**src/rtl/apb_mac_pkg.sv**
```systemverilog
// Shared definitions for the APB MAC requester: FSM state encoding,
// register offsets of the apb_mac_design completer, and a helper that
// sizes the wait-state counter used by the optional timeout logic.
package apb_mac_pkg;

    typedef enum logic [1:0] {
        IDLE   = 2'd0,
        SETUP  = 2'd1,
        ACCESS = 2'd2
    } apb_state_e;

    // Byte offsets of the MAC completer registers, relative to SLAVE_BASE
    localparam logic [31:0] MAC_A_OFF    = 32'h0000_0000;
    localparam logic [31:0] MAC_B_OFF    = 32'h0000_0004;
    localparam logic [31:0] MAC_ACC_OFF  = 32'h0000_0008;
    localparam logic [31:0] MAC_CTRL_OFF = 32'h0000_000C;

    // Counter width needed to hold values 0..cycles
    function automatic int timeout_w(input int cycles);
        return $clog2(cycles + 1);
    endfunction

endpackage

```
**src/rtl/apb_mac_master_timer.sv**
```systemverilog
// Wait-state counter for the APB requester. Counts ACCESS cycles in which
// the completer holds PREADY low and flags the cycle that is the
// TIMEOUT_CYCLES-th such wait, so the requester aborts at that edge.
// Only instantiated when APB_MAC_MASTER_TIMEOUT_EN is defined.
module apb_mac_master_timer
    import apb_mac_pkg::*;
#(
    parameter int TIMEOUT_CYCLES = 16
) (
    input  logic clk_i,
    input  logic rst_i,
    input  logic clear_i,
    input  logic wait_i,
    output logic timeout_o
);

    localparam int TW = timeout_w(TIMEOUT_CYCLES);

    logic [TW-1:0] count_q;
    logic [TW-1:0] count_d;

    assign timeout_o = wait_i && (count_q == TW'(TIMEOUT_CYCLES - 1));

    // Next count: restart on a newly accepted command, advance on each wait cycle
    always_comb begin
        count_d = count_q;
        if (clear_i) begin
            count_d = '0;
        end else if (wait_i) begin
            count_d = count_q + TW'(1);
        end
    end

    // Counter register
    always_ff @(posedge clk_i or posedge rst_i) begin
        if (rst_i) begin
            count_q <= '0;
        end else begin
            count_q <= count_d;
        end
    end

endmodule

```
**src/rtl/apb_mac_master.sv**
```systemverilog
// APB requester driving the apb_mac_design completer from a one-deep local
// command port. Runs SETUP/ACCESS, waits on PREADY and returns PRDATA and
// PSLVERR as a single-cycle response pulse. All outputs except cmd_ready
// are registered.
// Optional feature: define APB_MAC_MASTER_TIMEOUT_EN to abort a transfer
// with rsp_err=1 after TIMEOUT_CYCLES consecutive wait states.
module apb_mac_master
    import apb_mac_pkg::*;
#(
    parameter int                    ADDR_WIDTH     = 32,
    parameter int                    DATA_WIDTH     = 32,
    parameter logic [ADDR_WIDTH-1:0] SLAVE_BASE     = '0,
    parameter int                    TIMEOUT_CYCLES = 16
) (
    input  logic                  PCLK,
    input  logic                  PRESET,
    input  logic                  cmd_valid,
    output logic                  cmd_ready,
    input  logic                  cmd_write,
    input  logic [ADDR_WIDTH-1:0] cmd_addr,
    input  logic [DATA_WIDTH-1:0] cmd_wdata,
    output logic                  rsp_valid,
    output logic [DATA_WIDTH-1:0] rsp_rdata,
    output logic                  rsp_err,
    output logic [ADDR_WIDTH-1:0] PADDR,
    output logic                  PSELx,
    output logic                  PENABLE,
    output logic                  PWRITE,
    output logic [DATA_WIDTH-1:0] PWDATA,
    input  logic [DATA_WIDTH-1:0] PRDATA,
    input  logic                  PREADY,
    input  logic                  PSLVERR
);

    apb_state_e            state_q,     state_d;
    logic [ADDR_WIDTH-1:0] paddr_q,     paddr_d;
    logic                  psel_q,      psel_d;
    logic                  penable_q,   penable_d;
    logic                  pwrite_q,    pwrite_d;
    logic [DATA_WIDTH-1:0] pwdata_q,    pwdata_d;
    logic                  rspValid_q,  rspValid_d;
    logic [DATA_WIDTH-1:0] rspRdata_q,  rspRdata_d;
    logic                  rspErr_q,    rspErr_d;
    logic                  timeoutHit;

`ifdef APB_MAC_MASTER_TIMEOUT_EN
    logic timerClear;
    logic timerWait;

    assign timerClear = (state_q == IDLE) && cmd_valid;
    assign timerWait  = (state_q == ACCESS) && !PREADY;

    apb_mac_master_timer #(
        .TIMEOUT_CYCLES (TIMEOUT_CYCLES)
    ) u_timer (
        .clk_i     (PCLK),
        .rst_i     (PRESET),
        .clear_i   (timerClear),
        .wait_i    (timerWait),
        .timeout_o (timeoutHit)
    );
`else
    assign timeoutHit = 1'b0;
`endif

    assign cmd_ready = (state_q == IDLE);
    assign PADDR     = paddr_q;
    assign PSELx     = psel_q;
    assign PENABLE   = penable_q;
    assign PWRITE    = pwrite_q;
    assign PWDATA    = pwdata_q;
    assign rsp_valid = rspValid_q;
    assign rsp_rdata = rspRdata_q;
    assign rsp_err   = rspErr_q;

    // Next-state and next-output logic; address/data hold their last values after completion
    always_comb begin
        state_d    = state_q;
        paddr_d    = paddr_q;
        psel_d     = psel_q;
        penable_d  = penable_q;
        pwrite_d   = pwrite_q;
        pwdata_d   = pwdata_q;
        rspValid_d = 1'b0;
        rspRdata_d = rspRdata_q;
        rspErr_d   = rspErr_q;
        unique case (state_q)
            IDLE: begin
                if (cmd_valid) begin
                    paddr_d   = SLAVE_BASE + cmd_addr;
                    pwrite_d  = cmd_write;
                    pwdata_d  = cmd_write ? cmd_wdata : '0;
                    psel_d    = 1'b1;
                    penable_d = 1'b0;
                    state_d   = SETUP;
                end
            end
            SETUP: begin
                penable_d = 1'b1;
                state_d   = ACCESS;
            end
            ACCESS: begin
                if (PREADY) begin
                    rspValid_d = 1'b1;
                    rspRdata_d = pwrite_q ? '0 : PRDATA;
                    rspErr_d   = PSLVERR;
                    psel_d     = 1'b0;
                    penable_d  = 1'b0;
                    state_d    = IDLE;
                end else if (timeoutHit) begin
                    rspValid_d = 1'b1;
                    rspRdata_d = '0;
                    rspErr_d   = 1'b1;
                    psel_d     = 1'b0;
                    penable_d  = 1'b0;
                    state_d    = IDLE;
                end
            end
            default: begin
                psel_d    = 1'b0;
                penable_d = 1'b0;
                state_d   = IDLE;
            end
        endcase
    end

    // State and output registers; reset drops any transfer in flight without a response
    always_ff @(posedge PCLK or posedge PRESET) begin
        if (PRESET) begin
            state_q    <= IDLE;
            paddr_q    <= '0;
            psel_q     <= 1'b0;
            penable_q  <= 1'b0;
            pwrite_q   <= 1'b0;
            pwdata_q   <= '0;
            rspValid_q <= 1'b0;
            rspRdata_q <= '0;
            rspErr_q   <= 1'b0;
        end else begin
            state_q    <= state_d;
            paddr_q    <= paddr_d;
            psel_q     <= psel_d;
            penable_q  <= penable_d;
            pwrite_q   <= pwrite_d;
            pwdata_q   <= pwdata_d;
            rspValid_q <= rspValid_d;
            rspRdata_q <= rspRdata_d;
            rspErr_q   <= rspErr_d;
        end
    end

endmodule

```
**config.mk**
```make
export PLATFORM = asap7
export DESIGN_NAME = apb_mac_master
export DESIGN_NICKNAME = d
export VERILOG_FILES = /design/src/rtl/apb_mac_pkg.sv /design/src/rtl/apb_mac_master_timer.sv /design/src/rtl/apb_mac_master.sv
export SDC_FILE = /design/constraint.sdc
export NUM_CORES = 1
export LEC_CHECK = 0
export ABC_AREA = 1
export BUFFER_PORTS_ARGS = -buffer_cell BUFx2_ASAP7_75t_R
export CORE_ASPECT_RATIO = 0.5
export CORE_UTILIZATION = 48
export CORNER = TC
export CTS_BUF_LIST = BUFx8_ASAP7_75t_R
export CTS_CLUSTER_DIAMETER = 8
export DETAILED_ROUTE_END_ITERATION = 10
export PLACE_DENSITY = 0.8
export RECOVER_POWER = 100
export SETUP_SLACK_MARGIN = 50.0
export SLEW_MARGIN = 30
export SYNTH_ARGS = -nofsm -noshare
export SYNTH_HDL_FRONTEND = slang
export SYNTH_SLANG_ARGS = --single-unit
```
**constraint.sdc**
```tcl
# times in ps, capacitances in fF
create_clock -name PCLK -period 280 [get_ports PCLK]
set_input_delay 14 -clock PCLK [delete_from_list [all_inputs] [get_ports PCLK]]
set_output_delay 14 -clock PCLK [all_outputs]
set_load 2 [all_outputs]
```
* Yosys cells after proc, flatten, opt, wreduce, memory -nomap -nowiden *
Index checks and enable logic that the tools add are counted.

word-level totals
  register bits after elaboration = 103
  input bits = 102
  output and inout port bits = 102
  word-level logic and storage cells = 33

cells by class
  eq/ne operators = 4
  mux-type cells = 14
  bitwise logic cells = 1
  reduce and logical (&&, ||, !) cells = 5

operator list
  cell                                                                    count
  32-bit 2-to-1 mux                                                       3
  1-bit 2-to-1 mux                                                        6
  1-bit one-hot mux with 3 select lines                                   2
  2-bit one-hot mux with 3 select lines                                   1
  2-bit AND reduction                                                     3
  2-bit 2-to-1 mux                                                        2
  2-bit != test (second input constant)                                   2
  3-bit AND reduction                                                     1
  2-bit by 1-bit equality test with 1-bit output (second input constant)  1
  2-bit equality test (second input constant)                             1
  2-bit logical NOT                                                       1
  1-bit NOT                                                               1

* Logic depth before layout (Yosys ltp) *
  depth in word-level cells = 3
  gate-level depth with buffers = 6
  gate-level depth less buffers = 3

* Least setup slack after synthesis *
OpenSTA, ideal clock, no wires.

  path type = flip-flop to flip-flop
  from = register state_q[1]
  to = register pwdata_q[0] (netlist: PWDATA[0])
  setup time = 28.5 ps
  arrival = 177.8 ps
  required time = 251.5 ps
  setup slack = 73.7 ps
  cell stages (with the launch flop) = 7
  path buffers = 3
  clock period less this slack = 206.3 ps
  cells stage by stage = DFFASRHQNx1 -> BUFx12f -> NAND2x2 -> BUFx6f -> BUFx6f -> OAI21x1 -> OAI21x1

on the way
  cells in the longest elaborated chain, start to end = 2

RTL lines
  element                               line                   source
  from (decl)                           apb_mac_master.sv:35   apb_state_e state_q, state_d;
  from (signal assigned)                apb_mac_master.sv:140  state_q <= state_d;
  2-bit logical NOT                     apb_mac_master.sv:87   unique case (state_q)
  2-bit AND reduction (no source line)  --
  to (signal assigned)                  apb_mac_master.sv:145  pwdata_q <= pwdata_d;
  to (decl)                             apb_mac_master.sv:40   logic [DATA_WIDTH-1:0] pwdata_q, pwdata_d;

No other way between the ends.
A chain may end at the register's enable or synchronous reset.

* Worst setup path in the final report *
  from = register state_q[0]
  to = register rspRdata_q[0] (netlist: rsp_rdata[0])

on the way
  cells in the longest elaborated chain, start to end = 2

RTL lines
  element                               line                   source
  2-bit equality test                   apb_mac_master.sv:87
  2-bit AND reduction (no source line)  --
  to (signal assigned)                  apb_mac_master.sv:147  rspRdata_q <= rspRdata_d;
  to (decl)                             apb_mac_master.sv:42   logic [DATA_WIDTH-1:0] rspRdata_q, rspRdata_d;

No other way between the ends.

==> metrics.md <==
| Metric | Value |
|---|---|
| Seq/Total Area, Yosys | `49.0%` |
| Final Setup Violations | `0` |
| Pre-antenna DRT Iters | `4` |
| First DRT Iteration DRCs | `142` |
| Avg WL per Cell | `1.72 µm` |
| M2 usage | `20.4%` |
| Vias | `6738` |
| I/O pins | `204` |
| Critical Path Start Type | `flip-flop` |
| Diode count | `0` |
| Max clock buf depth | `2` |
| Hold endpoint | `PWRITE` |
| Grt ovf | `0` |
| Ratio of cells with drive above 1 in the final layout | `42.1%` |
| Sw power | `1.02 mW` |
| Required time of the critical path | `316 ps` |
| Final Util | `71.2%` |
| Via-to-Cell Ratio | `6.03` |
| Setup_tns | `0 ps` |
| Post-synthesis register bit count | `102` |
| Worst Path Arrival | `280 ps` |
| Placed Area | `97.9 µm²` |
| Worst-path cell chain | `BUFx2, NAND2x1, BUFx2, OAI21x1, OAI21x1` |
| Fin nets | `1149` |
| Clk pin slew, worst setup/hold paths | `19 ps` |
| Total Die Area | `223 µm²` |
| Hold slack | `1.71 ps` |
| Vias in the first global route | `6907` |
| Unrepaired setup endpoints after global routing | `true` |
| Instance count on the critical path | `5` |
| Worst clock skew | `3.83 ps` |
| Worst-Margin Slew | `243 ps` |
| Area growth syn-to-layout | `45.3%` |
| Sink Count | `102` |
| Crit. End Element | `flip-flop` |
| Logic gate share of total power | `55.7%` |
| Power per cell area | `19900 mW/mm²` |
| Critical Path Fanout Max | `21` |
| DRC viols | `0` |
| H-tree levels | `3` |
| Max-slew headroom | `24.0%` |
| Largest delay share family, worst path | `buffers and inverters` |
| Reg2Reg Depth | `5` |
| Routing usage on M4 | `3.67%` |
| Crit path buffers/inverters | `2` |
| GPL Wtd Cong | `0.555` |
| Ys Warns | `1` |
| Die Y | `11.1 µm` |
| Num CTS Buffers | `9` |
| Finished Cell Area | `115 µm²` |
| Die width | `20.1 µm` |
| Port buffer count | `203` |
| Gr busiest metal | `M3` |
| Final Hold Fails | `0` |
| Sequential Power Share | `32.4%` |
| Critical Path Slowest Stage Cell | `BUFx2` |
| Worst-Skew Late Latency | `55 ps` |
| Number of distinct library cells after synthesis | `17` |
| Syn avg cell area | `0.143 µm²` |
| Critical path type | `flip-flop to flip-flop` |
| Max-cap viol count | `0` |
| Post-route insts no fill | `1117` |
| Tcrit/Tclk final | `87.0%` |
| HP Class | `input pin to flip-flop` |
| Rows | `33` |
| Max VDD drop | `0.00664 V` |
| P_leak | `76.9 nW` |
| M3 Use GR | `24.9%` |
| Reg2reg start | `state_q[0]` |
| Clock Power Share | `11.9%` |
| Status | `finished, final reports clean` |
| Synthesized area | `78.9 µm²` |
| FF-to-FF End | `rsp_rdata[0]` |
| Max incr delay on CP | `65 ps` |
| Placed Cells | `899` |
| Synth Instances | `551` |
| Flop-to-flop setup slack | `36 ps` |
| Post-detail-place hpwl | `1270 µm` |
| Hold path start | `cmd_write` |
| Post-Route WL | `1920 µm` |
| Fmax | `4.10 GHz` |
| Total global-route track usage | `10.9%` |
| Cell internal pwr | `1.26 mW` |
| First-pass GRT wire length | `3160 µm` |
| CTS tree | `done` |
| Switching Fraction | `44.7%` |
| DRT antenna net count | `0` |
| Initial core utilization | `49.0%` |
| Core ar. | `161 µm²` |
| CTS Root Cell | `BUFx8` |
| Fin crit period | `244 ps` |
| Worst Hold Depth | `3` |
| Largest net degree at the start of global routing | `57` |
| Final Max Slew Viols | `0` |
## worst max-delay path by stage
stage	end	startpoint
finish	rsp_rdata[0]	state_q[0]
global route	rsp_rdata[14]	state_q[0]
CTS	cmd_ready	state_q[1]
detailed placement	rsp_rdata[14]	state_q[0]
global placement	rsp_err	state_q[0]
floorplan	PWDATA[0]	state_q[1]
## synth_stat cells (all sizes together)
master       n  area, µm²
OAI21      197       23.0
BUF         40       4.40
TIEHI        1     0.0437
INV        141       6.23
NAND3        2      0.583
DFFASRHQN  102       38.7
NOR2         1     0.0875
NAND2       66       5.83
AOI21        1      0.117
## through the flow
stage / setup slack (ps) / power [mW]
finish: 36.3 / 2.28
global route: 27.7 / 2.37
CTS: 51.5 / 2.29
detailed placement: 36.3 / 1.96
global placement: 40.8 / 1.94
floorplan: 73.7 / 1.67
## sequential cells by signal, indices dropped and copies added (netlist names)
register,cells
PWRITE,1
PADDR,32
PSELx,1
rsp_valid,1
state_q,2
rsp_err,1
PWDATA,32
rsp_rdata,32
## logic make-up (layout without fill, tap and decap cells)
group	count (synthesis)	after routing	synth area share, %
buf+inv	181	580	13.5
flops	102	102	49.0
other cells	1	102	0.0554
compound gates	198	198	29.3
simple gates	69	69	8.24
## layout by cell type (no fill, tap or decap)
master / n
INVx3: 2
BUFx10: 2
TIEHIx1: 102
NOR2x1: 1
INVx5: 1
BUFx6f: 5
BUFx8: 9
DFFASRHQNx1: 102
INVx1: 140
INVx6: 1
INVx4: 1
BUFx3: 7
INVx2: 2
OAI21x1: 197
NAND3x2: 2
AOI21x1: 1
NAND2x1: 66
BUFx2: 409
BUFx12f: 1
## timing repair
action / 4_1_cts / 5_1_grt
cloned: 1 / 0
pin swaps: 1 / 0
setup buffers: 4 / 2
resized for setup: 2 / 1
hold buffers: 186 / 10
setup endpoints to repair: 51 / 5
endpoints found under the hold margin: 122 / 5
## power groups by stage
stage | Sequential [mW] | Clock [mW] | Combinational [mW]
after CTS | 0.744 | 0.274 | 1.27
final | 0.739 | 0.271 | 1.27
after detailed placement | 0.764 | 0 | 1.19
after global routing | 0.748 | 0.284 | 1.34
after floorplan | 0.742 | 0 | 0.927
after global placement | 0.761 | 0 | 1.18
## per-layer routing
layer,part of all wire (%),wire length (µm),vias up
M6,0,0,0
M4,10,194,149
M7,0,0,-
M1,-,-,2561
M3,54,1030,459
M2,30,571,3569
M5,6.3,120,0
## final cells by class
class                      count  area (µm²)
clock buffer                   9        1.57
clock inverter                 6       0.481
fill                         764        46.5
inverter                     141        6.21
multi-input combinational    267        29.5
sequential                   102        38.7
tap                           66        1.92
tie                          102        4.46
timing repair buffer         424        31.8
## tightest hold or removal path, stage by stage
cell,delay [ps]
BUFx2,28
INVx1,17
OAI21x1,10
Power figures use the tool's default switching activity.
